Note: the PDK is modified. The flow below ran on IHP SG13G2 with a modified .lib file, in which the cells' delays, pin capacitances and power were randomly rescaled. The results are therefore not those of the original IHP SG13G2. The other PDK files (.lef, .gds, wire RC) are unchanged.

<file path="config.mk">
export PLATFORM = ihp-sg13g2
export DESIGN_NAME = fetch_unit
export DESIGN_NICKNAME = d
export VERILOG_FILES = /design/src/rtl/fetch_unit_pkg.sv /design/src/rtl/fetch_unit_branch_lut.sv /design/src/rtl/fetch_unit.sv
export SDC_FILE = /design/constraint.sdc
export NUM_CORES = 1
export LEC_CHECK = 0
export ABC_AREA = 1
export BUFFER_PORTS_ARGS = -buffer_cell sg13g2_buf_2
export CORE_ASPECT_RATIO = 1.4
export CORE_UTILIZATION = 30
export CTS_CLUSTER_SIZE = 7
export DETAILED_ROUTE_END_ITERATION = 16
export LIB_FILES = /design/modified/sg13g2_stdcell_typ_1p20V_25C.lib
export PLACE_DENSITY = 0.52
export SLEW_MARGIN = 20
export SYNTH_ARGS = -nofsm -noshare
export SYNTH_HDL_FRONTEND = slang
export SYNTH_HIERARCHICAL = 1
export SYNTH_SLANG_ARGS = --single-unit
</file>
<file path="constraint.sdc">
create_clock -name Clk -period 2.15 [get_ports Clk]
set_clock_uncertainty 0.15 [all_clocks]
set_input_delay 0.645 -clock Clk [delete_from_list [all_inputs] [get_ports Clk]]
set_output_delay 0.645 -clock Clk [all_outputs]
set_load 0.05 [all_outputs]
</file>
<file path="src/rtl/fetch_unit_pkg.sv">
// Shared definitions for the fetch stage and its consumers: opcode mnemonics,
// fetch FSM states, the halt word and the default datapath widths.
package fetch_unit_pkg;

    localparam int PC_W_DEF   = 10;
    localparam int INST_W_DEF = 9;
    localparam int LUT_W_DEF  = 4;

    typedef enum logic [2:0] {
        LDR = 3'b000,
        STR = 3'b001,
        AND = 3'b010,
        XOR = 3'b011,
        ADD = 3'b100,
        SUB = 3'b101,
        BEQ = 3'b110,
        MOV = 3'b111
    } op_mne;

    typedef enum logic [1:0] {
        IDLE = 2'b00,
        RUN  = 2'b01,
        HALT = 2'b10
    } fetch_state_e;

    // MOV with an all-ones operand terminates the program.
    localparam logic [INST_W_DEF-1:0] HALT_WORD = 9'h1FF;

    function automatic op_mne decode_op(input logic [INST_W_DEF-1:0] inst);
        return op_mne'(inst[INST_W_DEF-1 -: 3]);
    endfunction

endpackage

</file>
<file path="src/rtl/fetch_unit_branch_lut.sv">
// Branch-target lookup: maps the low operand bits of a BEQ to an absolute PC.
// Retarget programs by editing the case table; the fetch FSM is untouched.
module branch_lut #(
    parameter int LUT_W = 4,
    parameter int PC_W  = 10
) (
    input  logic [LUT_W-1:0] idx,
    output logic [PC_W-1:0]  target
);

    always_comb begin
        // NOTE: a default before the case keeps this purely combinational (no latch).
        target = '0;
        case (idx)
            LUT_W'(0): target = PC_W'(40);
            LUT_W'(1): target = PC_W'(64);
            LUT_W'(2): target = PC_W'(100);
            LUT_W'(3): target = PC_W'(20);
            LUT_W'(4): target = PC_W'(200);
            LUT_W'(5): target = PC_W'(512);
            LUT_W'(6): target = PC_W'(1000);
            LUT_W'(7): target = PC_W'(1023);
            default:   target = '0;
        endcase
    end

endmodule

</file>
<file path="src/rtl/fetch_unit.sv">
// Instruction fetch stage: PC, ROM addressing, instruction register, BEQ
// redirect through branch_lut and the Start/Done program handshake.
module fetch_unit
    import fetch_unit_pkg::*;
#(
    parameter int PC_W   = PC_W_DEF,
    parameter int INST_W = INST_W_DEF,
    parameter int LUT_W  = LUT_W_DEF
) (
    input  logic              Clk,
    input  logic              Reset,
    input  logic              Start,
    input  logic              Stall,
    input  logic              BranchTaken,
    input  logic [INST_W-1:0] InstIn,
    output logic [PC_W-1:0]   InstAddr,
    output logic [INST_W-1:0] InstOut,
    output logic [2:0]        Op,
    output logic              Valid,
    output logic              Done
);

    fetch_state_e      state_q, state_d;
    logic [PC_W-1:0]   pc_q, pc_d;
    logic [INST_W-1:0] ir_q, ir_d;
    logic              valid_q, valid_d;
    logic              done_q, done_d;
    logic [PC_W-1:0]   branch_target;
    logic              is_halt;
    logic              is_redirect;

    branch_lut #(
        .LUT_W (LUT_W),
        .PC_W  (PC_W)
    ) u_branch_lut (
        .idx    (ir_q[LUT_W-1:0]),
        .target (branch_target)
    );

    // Halt and redirect are judged on the registered instruction only.
    assign is_halt     = valid_q && (ir_q == INST_W'(HALT_WORD));
    assign is_redirect = valid_q && (ir_q[INST_W-1 -: 3] == BEQ) && BranchTaken;

    always_comb begin
        state_d = state_q;
        pc_d    = pc_q;
        ir_d    = ir_q;
        valid_d = valid_q;
        done_d  = done_q;

        if (!Stall) begin
            case (state_q)
                IDLE: begin
                    pc_d = '0;
                    if (Start) state_d = RUN;
                end
                RUN: begin
                    if (is_halt) begin
                        state_d = HALT;
                        done_d  = 1'b1;
                        valid_d = 1'b0;
                    end else if (is_redirect) begin
                        // Squash the wrong-path word fetched alongside the redirect.
                        pc_d    = branch_target;
                        ir_d    = '0;
                        valid_d = 1'b0;
                    end else begin
                        ir_d    = InstIn;
                        valid_d = 1'b1;
                        pc_d    = pc_q + PC_W'(1);
                    end
                end
                HALT: begin
                    if (Start) begin
                        state_d = RUN;
                        pc_d    = '0;
                        done_d  = 1'b0;
                    end
                end
                default: begin
                    state_d = IDLE;
                    pc_d    = '0;
                    valid_d = 1'b0;
                    done_d  = 1'b0;
                end
            endcase
        end
    end

    always_ff @(posedge Clk or negedge Reset) begin
        if (!Reset) begin
            state_q <= IDLE;
            pc_q    <= '0;
            ir_q    <= '0;
            valid_q <= 1'b0;
            done_q  <= 1'b0;
        end else begin
            // NOTE: non-blocking so every flop samples the pre-edge values.
            state_q <= state_d;
            pc_q    <= pc_d;
            ir_q    <= ir_d;
            valid_q <= valid_d;
            done_q  <= done_d;
        end
    end

    assign InstAddr = pc_q;
    assign InstOut  = ir_q;
    assign Op       = ir_q[INST_W-1 -: 3];
    assign Valid    = valid_q;
    assign Done     = done_q;

endmodule

</file>
<file path="ihp-sg13g2_excerpts/config.mk">
# From ihp-sg13g2/config.mk (excerpt)
# A value set with ?= is a default, which the design's own settings replace.
export DONT_USE_CELLS += \
sg13g2_lgcp_1 \
sg13g2_sighold \
sg13g2_slgcp_1 \
sg13g2_dfrbp_2
export MIN_ROUTING_LAYER    ?= Metal2
export MAX_ROUTING_LAYER    ?= Metal5
</file>
<file path="ihp-sg13g2_excerpts/tech.lef">
# From ihp-sg13g2/lef/sg13g2_tech.lef (excerpt)
LAYER Metal2
  TYPE ROUTING ;
  DIRECTION VERTICAL ;
  PITCH 0.48 ;
  WIDTH 0.20 ;
END Metal2
LAYER Metal3
  TYPE ROUTING ;
  DIRECTION HORIZONTAL ;
  PITCH 0.42 ;
  WIDTH 0.20 ;
END Metal3
LAYER Metal4
  TYPE ROUTING ;
  DIRECTION VERTICAL ;
  PITCH 0.48 ;
  WIDTH 0.20 ;
END Metal4
LAYER Metal5
  TYPE ROUTING ;
  DIRECTION HORIZONTAL ;
  PITCH 0.42 ;
  WIDTH 0.20 ;
END Metal5
# From ihp-sg13g2/lef/sg13g2_stdcell.lef (excerpt)
SITE CoreSite
  CLASS CORE ;
  SIZE 0.48 BY 3.78 ;
END CoreSite
</file>
<file path="ihp-sg13g2_excerpts/setRC.tcl">
# From ihp-sg13g2/setRC.tcl (excerpt)
# Resistance in kohm and capacitance in pF, per um of wire. Final timing uses extracted values instead.
set_layer_rc -layer Metal2 -resistance 2.53519E-03 -capacitance 1.69121E-04
set_layer_rc -layer Metal3 -resistance 1.54329E-03 -capacitance 1.82832E-04
set_layer_rc -layer Metal4 -resistance 6.31424E-04 -capacitance 1.66454E-04
set_layer_rc -layer Metal5 -resistance 6.84051E-04 -capacitance 8.57431E-05
set_wire_rc -signal -resistance 2.07259E-03 -capacitance 1.73072E-04
set_wire_rc -clock -resistance 2.48603E-03 -capacitance 1.44812E-04
</file>
<file path="ihp-sg13g2_excerpts/modified/cells.lib">
/* Modified .lib (not the original IHP SG13G2 values) */
/* An excerpt, not the whole library; the values are the modified ones that the flow read. Cells:
   for some kinds of gate, the type with the most instances after synthesis of run 1. Some cells of
   the worst setup path after layout of run 1 are included. Delay tables are given for some arcs of
   that path, cut to the rows and columns near its slews and loads. The other tables are samples,
   cut to their first index points. Other cells, attributes and tables are omitted. */
/* /design/modified/sg13g2_stdcell_typ_1p20V_25C.lib (modified) */
library (sg13g2_stdcell_typ_1p20V_25C) {
  delay_model : table_lookup;
  capacitive_load_unit (1,pf);
  leakage_power_unit : "1pW";
  time_unit : "1ns";
  voltage_unit : "1V";
  input_threshold_pct_fall : 50;
  input_threshold_pct_rise : 50;
  nom_voltage : 1.2;
  output_threshold_pct_fall : 50;
  output_threshold_pct_rise : 50;
  slew_lower_threshold_pct_fall : 20;
  slew_lower_threshold_pct_rise : 20;
  slew_upper_threshold_pct_fall : 80;
  slew_upper_threshold_pct_rise : 80;
  power_lut_template (POWER_7x7ds1) {
    variable_1 : input_transition_time;
    variable_2 : total_output_net_capacitance;
  }
  lu_table_template (TIMING_DELAY_7x7ds1) {
    variable_1 : input_net_transition;
    variable_2 : total_output_net_capacitance;
  }
  power_lut_template (passive_POWER_7x1ds1) {
    variable_1 : input_transition_time;
  }
  cell (sg13g2_a21oi_1) {
    area : 9.072;
    cell_leakage_power : 64.1071;
    pin (Y) {
      direction : "output";
      function : "!((A1*A2)+B1)";
      timing () {
        related_pin : "A1";
        timing_sense : negative_unate;
        timing_type : combinational;
        cell_rise (TIMING_DELAY_7x7ds1) {
          index_1 ("0.0186, 0.0966");
          index_2 ("0.001, 0.0234, 0.039");
          values ( \
            "0.03659, 0.139388, 0.209614", \
            "0.0566653, 0.164706, 0.235263" \
          );
        }
      }
    }
    pin (A1) {
      direction : "input";
      capacitance : 0.00265225;
    }
    pin (A2) {
      direction : "input";
      capacitance : 0.00268355;
    }
    pin (B1) {
      direction : "input";
      capacitance : 0.0025329;
    }
  }
  cell (sg13g2_buf_1) {
    area : 7.2576;
    cell_leakage_power : 84.9441;
    pin (X) {
      direction : "output";
      function : "A";
      timing () {
        related_pin : "A";
        timing_sense : positive_unate;
        timing_type : combinational;
        cell_rise (TIMING_DELAY_7x7ds1) {
          index_1 ("0.0186, 0.0966, 0.174");
          index_2 ("0.0234, 0.039");
          values ( \
            "0.108396, 0.149358", \
            "0.140274, 0.181302", \
            "0.160532, 0.201482" \
          );
        }
      }
    }
    pin (A) {
      direction : "input";
      capacitance : 0.00212759;
    }
  }
  cell (sg13g2_buf_2) {
    area : 9.072;
    pin (X) {
      direction : "output";
      function : "A";
      timing () {
        related_pin : "A";
        timing_sense : positive_unate;
        timing_type : combinational;
        cell_rise (TIMING_DELAY_7x7ds1) {
          index_1 ("0.0966, 0.174");
          index_2 ("0.0468, 0.078, 0.1296");
          values ( \
            "0.15484, 0.195934, 0.263521", \
            "0.179003, 0.22016, 0.287831" \
          );
        }
      }
    }
    pin (A) {
      direction : "input";
      capacitance : 0.0024621;
    }
  }
  cell (sg13g2_dfrbpq_1) {
    area : 48.9888;
    cell_leakage_power : 188.891;
    pin (Q) {
      direction : "output";
      function : "IQ";
      timing () {
        related_pin : "CLK";
        timing_sense : non_unate;
        timing_type : rising_edge;
        cell_rise (TIMING_DELAY_7x7ds1) {
          index_1 ("0.0186, 0.0966, 0.174");
          index_2 ("0.001, 0.0234");
          values ( \
            "0.146933, 0.208263", \
            "0.18225, 0.24412", \
            "0.206379, 0.268135" \
          );
        }
      }
    }
    pin (CLK) {
      direction : "input";
      capacitance : 0.00191108;
      internal_power () {
        rise_power (passive_POWER_7x1ds1) {
          index_1 ("0.0186, 0.0966, 0.174");
          values ( \
            "0.0127038, 0.0122596, 0.0122899" \
          );
        }
      }
    }
    pin (D) {
      direction : "input";
      capacitance : 0.000979538;
    }
    pin (RESET_B) {
      direction : "input";
      capacitance : 0.0035098;
    }
    ff (IQ,IQN) {
      clear : "RESET_B'";
      clocked_on : "CLK";
      next_state : "D";
    }
  }
  cell (sg13g2_inv_1) {
    area : 5.4432;
    cell_leakage_power : 27.0914;
    pin (Y) {
      direction : "output";
      function : "!(A)";
      timing () {
        related_pin : "A";
        timing_sense : negative_unate;
        timing_type : combinational;
        cell_rise (TIMING_DELAY_7x7ds1) {
          index_1 ("0.0186, 0.0966, 0.174");
          index_2 ("0.001, 0.0234");
          values ( \
            "0.0207703, 0.0857459", \
            "0.0402317, 0.128653", \
            "0.0499539, 0.16264" \
          );
        }
      }
    }
    pin (A) {
      direction : "input";
      capacitance : 0.0026954;
    }
  }
  cell (sg13g2_nand2_1) {
    area : 7.2576;
    cell_leakage_power : 38.9979;
    pin (Y) {
      direction : "output";
      function : "!(A*B)";
      timing () {
        related_pin : "A";
        timing_sense : negative_unate;
        timing_type : combinational;
        cell_rise (TIMING_DELAY_7x7ds1) {
          index_1 ("0.0186, 0.0966");
          index_2 ("0.001, 0.0234, 0.039");
          values ( \
            "0.0211277, 0.0807801, 0.120989", \
            "0.0406462, 0.120447, 0.162091" \
          );
        }
      }
      internal_power () {
        related_pin : "B";
        rise_power (POWER_7x7ds1) {
          index_1 ("0.0186, 0.0966");
          index_2 ("0.001, 0.0234, 0.039");
          values ( \
            "0.0013427, 0.00144426, 0.00142727", \
            "0.0012377, 0.00135056, 0.00135414" \
          );
        }
      }
    }
    pin (A) {
      direction : "input";
      capacitance : 0.00187585;
    }
    pin (B) {
      direction : "input";
      capacitance : 0.00193578;
    }
  }
  cell (sg13g2_nor2_1) {
    area : 7.2576;
    cell_leakage_power : 46.4372;
    pin (Y) {
      direction : "output";
      function : "!(A+B)";
      timing () {
        related_pin : "A";
        timing_sense : negative_unate;
        timing_type : combinational;
        cell_rise (TIMING_DELAY_7x7ds1) {
          index_1 ("0.0186, 0.0966");
          index_2 ("0.001, 0.0234, 0.039");
          values ( \
            "0.0616634, 0.254188, 0.386163", \
            "0.0964476, 0.299939, 0.432358" \
          );
        }
      }
    }
    pin (A) {
      direction : "input";
      capacitance : 0.00264539;
    }
    pin (B) {
      direction : "input";
      capacitance : 0.00253958;
    }
  }
  cell (sg13g2_o21ai_1) {
    area : 9.072;
    cell_leakage_power : 77.2504;
    pin (Y) {
      direction : "output";
      function : "!((A1+A2)*B1)";
      timing () {
        related_pin : "A1";
        timing_sense : negative_unate;
        timing_type : combinational;
        cell_rise (TIMING_DELAY_7x7ds1) {
          index_1 ("0.0186, 0.0966");
          index_2 ("0.001, 0.0234");
          values ( \
            "0.0594889, 0.199028", \
            "0.08486, 0.227868" \
          );
        }
      }
      internal_power () {
        related_pin : "B1";
        rise_power (POWER_7x7ds1) {
          index_1 ("0.0186, 0.0966, 0.174");
          index_2 ("0.001, 0.0234");
          values ( \
            "0.001519, 0.00197964", \
            "0.00138144, 0.00176794", \
            "0.00151444, 0.00163819" \
          );
        }
      }
    }
    pin (A1) {
      direction : "input";
      capacitance : 0.00249495;
    }
    pin (A2) {
      direction : "input";
      capacitance : 0.00247204;
    }
    pin (B1) {
      direction : "input";
      capacitance : 0.00237513;
    }
  }
  cell (sg13g2_xor2_1) {
    area : 14.5152;
    cell_leakage_power : 140.461;
    pin (X) {
      direction : "output";
      function : "(A^B)";
      timing () {
        related_pin : "A";
        timing_sense : non_unate;
        timing_type : combinational;
        cell_rise (TIMING_DELAY_7x7ds1) {
          index_1 ("0.0186, 0.0966, 0.174");
          index_2 ("0.001, 0.0234, 0.039");
          values ( \
            "0.0452192, 0.146814, 0.216395", \
            "0.0672515, 0.172301, 0.242109", \
            "0.0807345, 0.193755, 0.264148" \
          );
        }
      }
    }
    pin (A) {
      direction : "input";
      capacitance : 0.00476857;
    }
    pin (B) {
      direction : "input";
      capacitance : 0.00426256;
    }
  }
}
</file>
The following results are with the modified .lib, not the original.
## Yosys cells after proc, flatten, opt, wreduce, memory -nomap -nowiden

Memory sizes are Yosys's and may differ from the RTL's.
Cells that the tools add are included.

- Output and inout bits: 24
- Register bits: 23
- Memory bits (read-only): 80
- Input port bits: 14
- Memories: 1

Memory list:

| name | depth | width | read ports | clocked after memory_dff | wr ports | RTL line | source |
|---|---|---|---|---|---|---|---|
| (no name shown) | 8 | 10 | 1 | 0 | 0 | fetch_unit_branch_lut.sv:14 | `case (idx)` |

- Mux-type cells: 15
- Add/sub/neg operators: 1
- Eq/ne operators: 8
- Reduce and logical (&&, ||, !) cells: 10
- Bitwise gates (word level): 4

Operators by type and width:

| operator | count |
|---|---|
| $mux 10 | 4 |
| $pmux 10 s2 | 1 |
| $add 10x1->10 const B | 1 |
| $eq 9x9->1 const B | 1 |
| $mux 9 | 1 |
| $reduce_and 3->1 | 3 |
| $ne 2x2->1 const B | 3 |
| $mux 1 | 4 |
| $mux 2 | 2 |
| $not 1->1 | 4 |
| $pmux 2 s2 | 1 |
| $reduce_and 4->1 | 1 |
| $eq 3x3->1 const B | 1 |
| $logic_and 1x1->1 | 3 |
| $pmux 1 s3 | 1 |
| $eq 2x1->1 const B | 1 |
| $eq 2x2->1 const B | 1 |
| $logic_not 2->1 | 1 |
| $ne 2x1->1 const B | 1 |
| $pmux 1 s2 | 1 |
| $reduce_and 2->1 | 1 |
| $reduce_or 2->1 | 1 |

## Longest topological paths before layout

Gate-level depths: netlist of run 1.

- Depth in word-level cells: 6
- Depth in mapped cells: 13
- Depth with buffers taken out: 13

## Modules after synthesis

The synthesis of run 1 kept the hierarchy.

By module, submodules not included:

| module | area an instance (um2) | times used | cells each | seq. area each (um2) |
|---|---|---|---|---|
| fetch_unit | 2309.7 | 1 | 166 | 1126.7 |
| branch_lut | 217.7 | 1 | 26 | 0.0 |

## Least setup slack after synthesis of run 1

Ideal clock, no wire load.

- Path type: input port to flip-flop
- Start: input port BranchTaken
- End: register pc_q[1] (netlist: InstAddr[1])
- Stages: 7
- Setup slack: 0.661 ns
- Buffers on the path: 1
- Arrival time: 1.224 ns
- Data required time: 1.885 ns
- Cells stage by stage: nand3_1 > nor2_2 > inv_4 > buf_8 > o21ai_1 > nand2b_1 > a22oi_1

- Word-level cells in the longest chain between the ends: 4

Ends and longest elaborated chain:

| item | RTL line | source |
|---|---|---|
| from (decl) | fetch_unit.sv:14 | `input logic BranchTaken,` |
| $logic_and 1x1->1 | fetch_unit.sv:42 | `assign is_redirect = valid_q && (ir_q[INST_W-1 -: 3] == BEQ) && BranchTaken;` |
| $mux 10 | fetch_unit.sv:62 | `end else if (is_redirect) begin` |
| $mux 10 | fetch_unit.sv:58 | `if (is_halt) begin` |
| $pmux 10 s2 | fetch_unit.sv:52 | `case (state_q)` |
| to (signal assigned) | fetch_unit.sv:100 | `pc_q <= pc_d;` |
| to (decl) | fetch_unit.sv:24 | `logic [PC_W-1:0] pc_q, pc_d;` |

No other way between the ends. The select of a mux whose other input is x is not followed.
A chain may end at the register's enable or synchronous reset.

## Worst setup path after layout of run 1

- Start: register ir_q[1] (netlist: InstOut[1])
- End: output port InstOut[1]

RTL lines:

| item | RTL line | source |
|---|---|---|
| from (decl) | fetch_unit.sv:25 | `logic [INST_W-1:0] ir_q, ir_d;` |
| from (signal assigned) | fetch_unit.sv:101 | `ir_q <= ir_d;` |
| to (decl) | fetch_unit.sv:17 | `output logic [INST_W-1:0] InstOut,` |

No word-level cell between the ends.

## The excerpt's cells in the synthesized netlist of run 1

Cells by type:

| cell | count | area of all instances (um2) |
|---|---|---|
| nand2_1 | 34 | 246.8 |
| inv_1 | 34 | 185.1 |
| o21ai_1 | 30 | 272.2 |
| dfrbpq_1 | 23 | 1126.7 |
| a21oi_1 | 6 | 54.4 |
| buf_1 | 5 | 36.3 |
| xor2_1 | 3 | 43.5 |
| nor2_1 | 3 | 21.8 |
| other types (13) | 54 | 540.7 |
| total | 192 | 2527.4 |

## Slew, load and delay along the final worst setup path of run 1

Loads are pin plus wire capacitance. Wire resistance can move a delay away from a plain table lookup.

- Path type: flip-flop to output port
- Clock arrival at the launching flip-flop: 0.1689 ns

Arc by arc:

| cell | arc | transitions | input wire delay (ns) | input slew (ns) | fanout | load (pF) | arc delay (ns) |
|---|---|---|---|---|---|---|---|
| dfrbpq_1 | CLK to Q | rise to rise | 0.0000 | 0.0337 | 3 | 0.0086 | 0.1745 |
| buf_1 | A to X | rise to rise | 0.0000 | 0.0420 | 7 | 0.0293 | 0.1334 |
| buf_2 | A to X | rise to rise | 0.0003 | 0.1178 | 1 | 0.0546 | 0.1710 |

- Arrival time: 0.6492 ns
- Data required time: 1.3550 ns
- Setup slack: 0.7058 ns

The following results are with the modified .lib, not the original.
==> run metrics, run 1 <==
status finished clean; launch point of the worst path InstOut[1]; Max Slew Vio Count 0; FF-to-FF setup slack 0.77 ns; post-route setup TNS 0 ns; Pre-antenna DRT Iters 4; hpwl dp 4.11 mm; cts bufs inserted 5; critical path launch point type flop; H-tree levels 2; TritonCTS clock tree built; post-synth top area cell dfrbpq_1; sequential share of the synthesized area 0.446; site row count 28; Setup crit end kind primary output; Cell Area, Placed 2860 µm²; GRT Overall Usage 0.0451; Worst Hold Class reg -> reg; Reg-to-Reg Start InstOut[0]; clock period minus worst slack 1.44 ns; Core ar. 8180 µm²; # diodes 0; Worst EP arrival 0.65 ns; Vias 1286; number of DRC violations after detailed routing 0; Min-Delay Startpoint Done; ys flop type dfrbpq_1; area delta synth->final 16.4%; cts repair resizes 0; Design Area, Final 2940 µm²; overall power 1800 µW; Starting Density 0.309; Root Buffer buf_4; Worst EP required 1.35 ns; syn_nets 206; die area 16200 µm²; DIE WIDTH 113 µm; vias per cell 5.38; WHS Path Cells 2; total setup buffers inserted after CTS 0; max-cap violations 0; worst relative slew slack 0.928; Synth Instances 192; Worst-Skew Late Latency 0.17 ns; final wirelength 5.05 mm; vias in the first global route 1264; Slew @ Worst Pin 0.181 ns; die extent in y 144 µm; Worst-path clk slew 0.03 ns; wire per inst 21.1 µm; largest net degree at the start of global routing 9; Mapped Area 2530 µm²; GRT Residual Overflow 0; hold_buf cts 0; Nets 254; RSZ-0062 raised after global routing no; Synth Area per Inst 13.2 µm²; Worst R2R Path Depth 10; Clock Sinks 23; Yosys reg bits 23; Final setup viols 0; Tapcells 0; Hold Vio Cnt, Final 0; top post-synthesis cells by area dfrbpq_1 45%, o21ai_1 11%, nand2_1 9.8%, nand3_1 7.5%, inv_1 7.3%; post-route ant nets 0; Tcrit/Tclk final 0.672; maximum fanout along the worst path 7; PortBufs 37; Peak VDD IR 4.56 mV; Setup CP Type reg -> out; First DRT Iteration DRCs 65; Fmax 692 MHz; P_leak 0.163 µW; max-fanout violation count 0; Synth top area share 0.446; reg2reg end InstOut[2]; share of layout cells above drive strength 1 0.230; antenna violations before repair 0; yosys warns 4; placer's final routability congestion estimate 0.547; IO Count 38; CTS max path bufs 2; Critical Path End InstOut[1]; power per cell area 613 nW/µm²; count of cell types in the netlist 21; first-pass GRT wire length 7.92 mm
## cell type report
class                      count  area, µm²
timing repair buffer          49        423
inverter                      41        247
multi-input combinational    120       1070
clock buffer                   6       79.8
sequential                    23       1130
fill                         569       5240
## per-layer routing
| metal | part of all wire | vias to the layer above | GRT usage | routed length [µm] |
|---|---|---|---|---|
| Metal1 | - | 716 | - | - |
| Metal5 | 0 | - | 0 | 0 |
| Metal2 | 0.60 | 549 | 0.129 | 3040 |
| Metal3 | 0.38 | 21 | 0.0604 | 1940 |
| Metal4 | 0.013 | 0 | 0 | 68 |
## cells by family after synthesis
logic type,synth area share
AOI/OAI and AO/OA,0.139
xor gates and xnor gates,0.0230
and+or+nand+nor,0.260
DFF,0.446
buffers and inverters,0.133
## worst max-delay path, stage by stage (launching register included)
cell,delay (ns)
dfrbpq_1,0.17
buf_1,0.13
buf_2,0.17
## layout by cell type (no fill, tap or decap), types with 4 or more instances in the layout
cell / count
a21oi_1: 6
inv_1: 34
inv_2: 4
dfrbpq_1: 23
nand2b_1: 10
buf_4: 5
buf_2: 37
nand2_2: 4
nand3_1: 21
o21ai_1: 30
nand2_1: 34
buf_1: 13
## synthesized netlist by cell type (3+ instances only)
master and number:
a21oi_1 6, buf_1 5, dfrbpq_1 23, inv_1 34
inv_2 4, inv_4 3, nand2_1 34, nand2_2 4
nand2b_1 10, nand3_1 21, nand4_1 3, nor2_1 3
o21ai_1 30, xor2_1 3
## flip-flops by register name (all words and copies together) (netlist names)
name,flops
Done,1
InstAddr,10
InstOut,9
Valid,1
state_q,2
## power breakdown
part	internal, µW	total (µW)	switching, µW
registers	878	963	85.8
clock network	97.0	175	78.0
logic	215	663	449
## stage by stage
stage               instances  utilization  setup slack (ns)  hold WS [ns]
floorplan                 192            -             0.661        0.0963
global placement          233        0.350             0.542         0.101
detailed placement        233        0.350             0.518         0.109
CTS                       239        0.360             0.694         0.119
global route              239        0.360             0.583         0.134
finish                    239        0.360             0.706         0.116
## worst min-delay path by stage
stage	end	slack (ns)
6_report	Done	0.12
3_3_place_gp	Done	0.10
2_1_floorplan	state_q[0]	0.1
4_1_cts	Done	0.12
5_1_grt	Done	0.13
3_5_place_dp	Done	0.11
(Power assumes the default switching activity.)
==> inputs of run 2 (changes only) <==
==> constraint.sdc (replaced) <==
create_clock -name Clk -period 1.5 [get_ports Clk]
set_clock_uncertainty 0.15 [all_clocks]
set_input_delay 0.45 -clock Clk [delete_from_list [all_inputs] [get_ports Clk]]
set_output_delay 0.45 -clock Clk [all_outputs]
set_load 0.05 [all_outputs]
The following results are with the modified .lib, not the original.
==> run 2 against run 1 <==
Against the previous run:
- register-to-register slack worse by 0.53 ns
- highest routed layer unchanged
- routed wire length is 0.85% lower
- sequential share of layout area is 0.37 points lower
- clock-buffer cell count stayed put
- via count is 0.23% higher
- largest cell class unchanged
- non-clock buffer count is 4 higher
- setup slack worse by 0.48 ns
- utilization is 0.35 points higher
- critical endpoint unchanged
- first-iteration DRC count is 26% lower
==> run metrics, run 2 (synthesis gave the netlist of run 1 again) <==
status finished clean; Worst EP arrival 0.67 ns; hpwl dp 4.09 mm; Starting Density 0.309; Fmax 785 MHz; Tcrit/Tclk final 0.849; Tapcells 0; area delta synth->final 17.5%; CP Cell Sequence buf_1, buf_2; RSZ-0062 raised after global routing no; leading cell type in the layout, fill and taps excluded buf_2; vias in the first global route 1277; GRT Overall Usage 0.0453; GRT Residual Overflow 0; Worst-path clk slew 0.04 ns; Worst EP required 0.90 ns; Hold Vio Cnt, Final 0; max-fanout violation count 0; Clock power frac 0.095; Filler cells 560; Vias 1289; largest net degree at the start of global routing 9; max FFs per register 10; final wirelength 5.01 mm; vias per cell 5.30; hold endpoint Done; most frequent cells in the layout 37 x buf_2, 34 x inv_1, 34 x nand2_1; post-route ant nets 0; placer's final routability congestion estimate 0.533; reg2reg end InstAddr[9]; hold_buf cts 0; Nets 258; Seq pwr share 0.518; Reg-to-Reg Start InstOut[8]; Peak VDD IR 4.76 mV; number of DRC violations after detailed routing 0; cts bufs inserted 5; Worst Hold Class reg -> reg; P_leak 0.163 µW; DIE WIDTH 113 µm; CTS max path bufs 2; # diodes 0; H-tree levels 2; power per cell area 873 nW/µm²; site row count 28; Setup CP Type reg -> out; switch share 0.338; Pre-antenna DRT Iters 4; Final setup viols 0; FF-to-FF setup slack 0.24 ns; P_sw 876 µW; Clock Sinks 23; Core ar. 8180 µm²; Comb power frac 0.387; overall power 2590 µW; critical path launch point type flop; PortBufs 37; Setup crit end kind primary output; first-pass GRT wire length 7.97 mm; Min-Delay Startpoint Done; worst relative slew slack 0.934; launch point of the worst path InstOut[1]; WHS Path Cells 2; maximum fanout along the worst path 8; Slew @ Worst Pin 0.165 ns; antenna violations before repair 0; share of layout cells above drive strength 1 0.226; First DRT Iteration DRCs 48; Reg area 1130 µm²; IO Count 38; wire per inst 20.6 µm; total setup buffers inserted after CTS 0; Multi-input gate area 1070 µm²; max-cap violations 0; clock period minus worst slack 1.27 ns; Max Slew Vio Count 0; Int Power 1720 µW; Worst-Skew Late Latency 0.17 ns; cts repair resizes 0; TritonCTS clock tree built; max incr delay on CP 0.18 ns; slowest stage cell, crit path buf_2; Worst R2R Path Depth 14; post-route setup TNS 0 ns; die area 16200 µm²; die extent in y 144 µm; Root Buffer buf_4
run 2: critical path: cells and delay by family, from the launching register on:
kind	cells	cell delay, ns
DFF	1	0.17
buffers and inverters	2	0.33
run 2: cell type report:
type / instances / share of cell area
repair buffers: 53 / 0.152
multi-input cells: 120 / 0.359
clock buffers: 6 / 0.0269
inverters: 41 / 0.0831
flip-flops and latches: 23 / 0.379
run 2: worst max path at each step:
stage	endpoint	slack [ns]	cells past startpoint
5_1_grt	InstAddr[9]	0.03	14
3_5_place_dp	InstOut[3]	0.14	8
3_3_place_gp	InstOut[0]	0.17	8
4_1_cts	InstAddr[9]	0.20	14
6_report	InstOut[1]	0.23	2
2_1_floorplan	InstAddr[1]	0.21	7
run 2: stage by stage:
stage               utilization  cells  area [µm²]  hold slack, ns  worst slack [ns]
finish                    0.363    243        2970           0.108             0.226
global route              0.363    243        2970           0.124            0.0331
CTS                       0.363    243        2970           0.114             0.201
detailed placement        0.353    237        2890           0.104             0.140
global placement          0.353    237        2890           0.101             0.170
floorplan                     -    192        2530          0.0963             0.206
run 2: routing by layer:
metal	vias up	GRT usage	wire length [µm]
Metal1	725	-	-
Metal2	548	0.126	2990
Metal3	16	0.0631	1960
Metal4	0	0	50
Metal5	-	0	0
run 2: power groups by stage:
stage	logic [µW]	registers, µW	clock network, µW
6_report	1000	1340	246
3_5_place_dp	1020	1360	0
4_1_cts	1020	1350	257
5_1_grt	1100	1370	280
3_3_place_gp	1020	1360	0
2_1_floorplan	414	1650	0
==> inputs of run 3 (changes only) <==
--- a/config.mk
+++ b/config.mk
@@ -5,7 +5,7 @@
 export SDC_FILE = /design/constraint.sdc
 export NUM_CORES = 1
 export LEC_CHECK = 0
-export ABC_AREA = 1
+export ABC_AREA = 0
 export BUFFER_PORTS_ARGS = -buffer_cell sg13g2_buf_2
 export CORE_ASPECT_RATIO = 1.4
 export CORE_UTILIZATION = 30
==> constraint.sdc (replaced) <==
create_clock -name Clk -period 1.2 [get_ports Clk]
set_clock_uncertainty 0.15 [all_clocks]
set_input_delay 0.36 -clock Clk [delete_from_list [all_inputs] [get_ports Clk]]
set_output_delay 0.36 -clock Clk [all_outputs]
set_load 0.05 [all_outputs]
The following results are with the modified .lib, not the original.
==> run 3 against run 2 <==
Against the previous run:
- the flow now finishes with violations (setup timing)
- global-route usage up 0.18 points
- routed wire length grew 7.5%
- sequential power up 9.7%
- first-iteration DRC count up 10%
- critical path depth rose by 6
- setup slack got worse by 0.23 ns
- synthesized cell count shrank 9.9%
- total power rose by 2.4%
- largest cell class is now multi-input gates
==> run metrics, run 3 <==
Final setup viols 1; max-fanout violation count 0; Placement Setup Slack -0.291 ns; CP top delay family simple AND/OR/NAND/NOR gates; Tapcells 0; First DRT Iteration DRCs 53; die extent in y 144 µm; maximum fanout along the worst path 7; P_leak 0.156 µW; GRT Overall Usage 0.0471; clock period minus worst slack 1.20 ns; FF-to-FF setup slack -0.004 ns; Vias 1385; CTS max path bufs 2; site row count 28; Worst Hold Class reg -> reg; wire per inst 20.6 µm; post-synth top area cell dfrbpq_1; placed insts 245; GRT Residual Overflow 0; max incr delay on CP 0.14 ns; Nets 275; antenna violations before repair 0; H-tree levels 2; syn_nets 187; slowest stage cell, crit path nor2b_2; first-pass GRT wire length 8.52 mm; Synth top area share 0.444; PortBufs 37; Metal2 Use GR 0.132; most used routing layer Metal2; Worst R2R Path Depth 6; overall power 2660 µW; most frequent cells in the layout 48 x buf_2, 42 x buf_1, 31 x o21ai_1; Metal3 usage 0.0652; Synth Instances 173; Root Buffer buf_4; vias per cell 5.29; sequential share of the synthesized area 0.444; share of layout cells above drive strength 1 0.340; Fmax 830 MHz; Pre-antenna DRT Iters 4; worst relative slew slack 0.926; CP Cell Sequence buf_8, nor2b_2, nor2b_2, buf_1, nor3_2, buf_2, a21oi_1, o21ai_1; Reg-to-Reg Start InstAddr[3]; most frequent cell after synthesis o21ai_1; synth cell count leaders 31 x o21ai_1, 23 x dfrbpq_1, 15 x nand3_1; TritonCTS clock tree built; Starting Density 0.311; yosys warns 4; Yosys reg bits 23; failing checks setup timing; Worst-path clk slew 0.04 ns; Setup CP Type in -> reg; power per cell area 782 nW/µm²; Worst EP required 1.11 ns; ys flop type dfrbpq_1; max FFs per register 10; reg2reg end InstAddr[6]; number of DRC violations after detailed routing 0; Slew @ Worst Pin 0.185 ns; RSZ-0062 raised after global routing yes; Synth Area per Inst 14.7 µm²; Core ar. 8180 µm²; DIE WIDTH 113 µm; Core Util, Final 0.415; placer's final routability congestion estimate 0.488; Max Slew Vio Count 0; hpwl dp 4.37 mm; top post-synthesis cells by area dfrbpq_1 44%, o21ai_1 11%, nand3_1 5.4%, a21oi_1 4.6%, and2_1 4.3%; vias in the first global route 1413; Filler cells 535; critical path launch point type primary input; largest net degree at the start of global routing 9; hold_buf cts 0; Mapped Area 2540 µm²; Worst-Skew Late Latency 0.18 ns; Tcrit/Tclk final 1.00; Worst EP arrival 1.11 ns; IO Count 38; Min-Delay Startpoint Done; area delta synth->final 33.6%; status complete, but fails checks; # diodes 0; Worst Path Buf+Inv 3; final worst setup slack -0.00410 ns; die area 16200 µm²; leading cell type in the layout, fill and taps excluded buf_2; Hold Vio Cnt, Final 0; cts bufs inserted 5; final wirelength 5.39 mm; count of cell types in the netlist 27; Peak VDD IR 9.13 mV; post-route ant nets 0; WHS 0.124 ns; Final Non-Filler Cells 262; GR Layer Usage Metal4 0; max-cap violations 0; WHS Path Cells 2; Setup crit end kind flop; Clock Sinks 23; most frequent CP cell nor2b_2; hold endpoint Done
## run 3: cell types whose count changed after synthesis, moves of 3 or more
cell      previous run  this run
nand2_1             34         4
inv_1               34        14
and2_1               0        12
nor3_1               1        11
a21oi_1              6        13
nand3_1             21        15
inv_2                4         0
nand2_2              4         0
nand2b_1            10         6
a21o_1               1         4
nor2_1               3         6
nor2b_1              0         3
nor3_2               0         3
xor2_1               3         0
## run 3: cell type report
type / count / area, µm² / share of cell area
multi-input combinational: 124 / 1240 / 0.366
timing repair buffer: 92 / 818 / 0.241
sequential: 23 / 1150 / 0.339
clock buffer: 8 / 94.3 / 0.0278
inverter: 15 / 87.1 / 0.0257
## run 3: cells by family (layout without fill, tap and decap cells)
family | after synthesis | count (layout) | share of synthesized area
xor+xnor | 1 | 1 | 0.00571
simple gates | 72 | 72 | 0.274
buf+inv | 26 | 115 | 0.0871
flops | 23 | 23 | 0.444
compound gates | 51 | 51 | 0.190
## run 3: stage by stage
step / area, µm² / TNS (ns)
3_3_place_gp: 3140 / -3.71
4_1_cts: 3300 / -0.0101
3_5_place_dp: 3140 / -3.89
6_report: 3390 / -0.00410
2_1_floorplan: 2570 / -0.795
5_1_grt: 3390 / -0.735
## run 3: power breakdown
group / internal [µW] / switching [µW]
logic: 308 / 538
clock network: 194 / 142
registers: 1420 / 48.9
total: 1930 / 729
## run 3: worst max path at each step
stage                     start     endpoint  slack [ns]  cells past startpoint
floorplan           BranchTaken  InstAddr[2]        -0.1                      6
global placement    BranchTaken  InstAddr[6]       -0.24                      8
detailed placement  BranchTaken  InstAddr[6]       -0.29                      8
CTS                 BranchTaken  InstAddr[6]       -0.01                      8
global route         InstOut[7]   InstOut[7]       -0.07                      8
finish              BranchTaken  InstAddr[6]      -0.004                      8
## run 3: tightest hold or removal path, cell delays in order (launching register included)
cell,delay (ns)
dfrbpq_1,0.17
o21ai_1,0.04
o21ai_1,0.04
## run 3: routing by layer
| metal | vias up | wire, µm |
|---|---|---|
| Metal1 | 794 | - |
| Metal2 | 579 | 3280 |
| Metal3 | 12 | 2070 |
| Metal4 | 0 | 31 |
| Metal5 | - | 0 |
## run 3: what timing repair did
action | 4_1_cts | 5_1_grt
resized for setup | 7 | 11
gates cloned | 0 | 0
setup buffers | 4 | 6
pin swaps | 5 | 9
endpoints found under the setup margin | 13 | 23
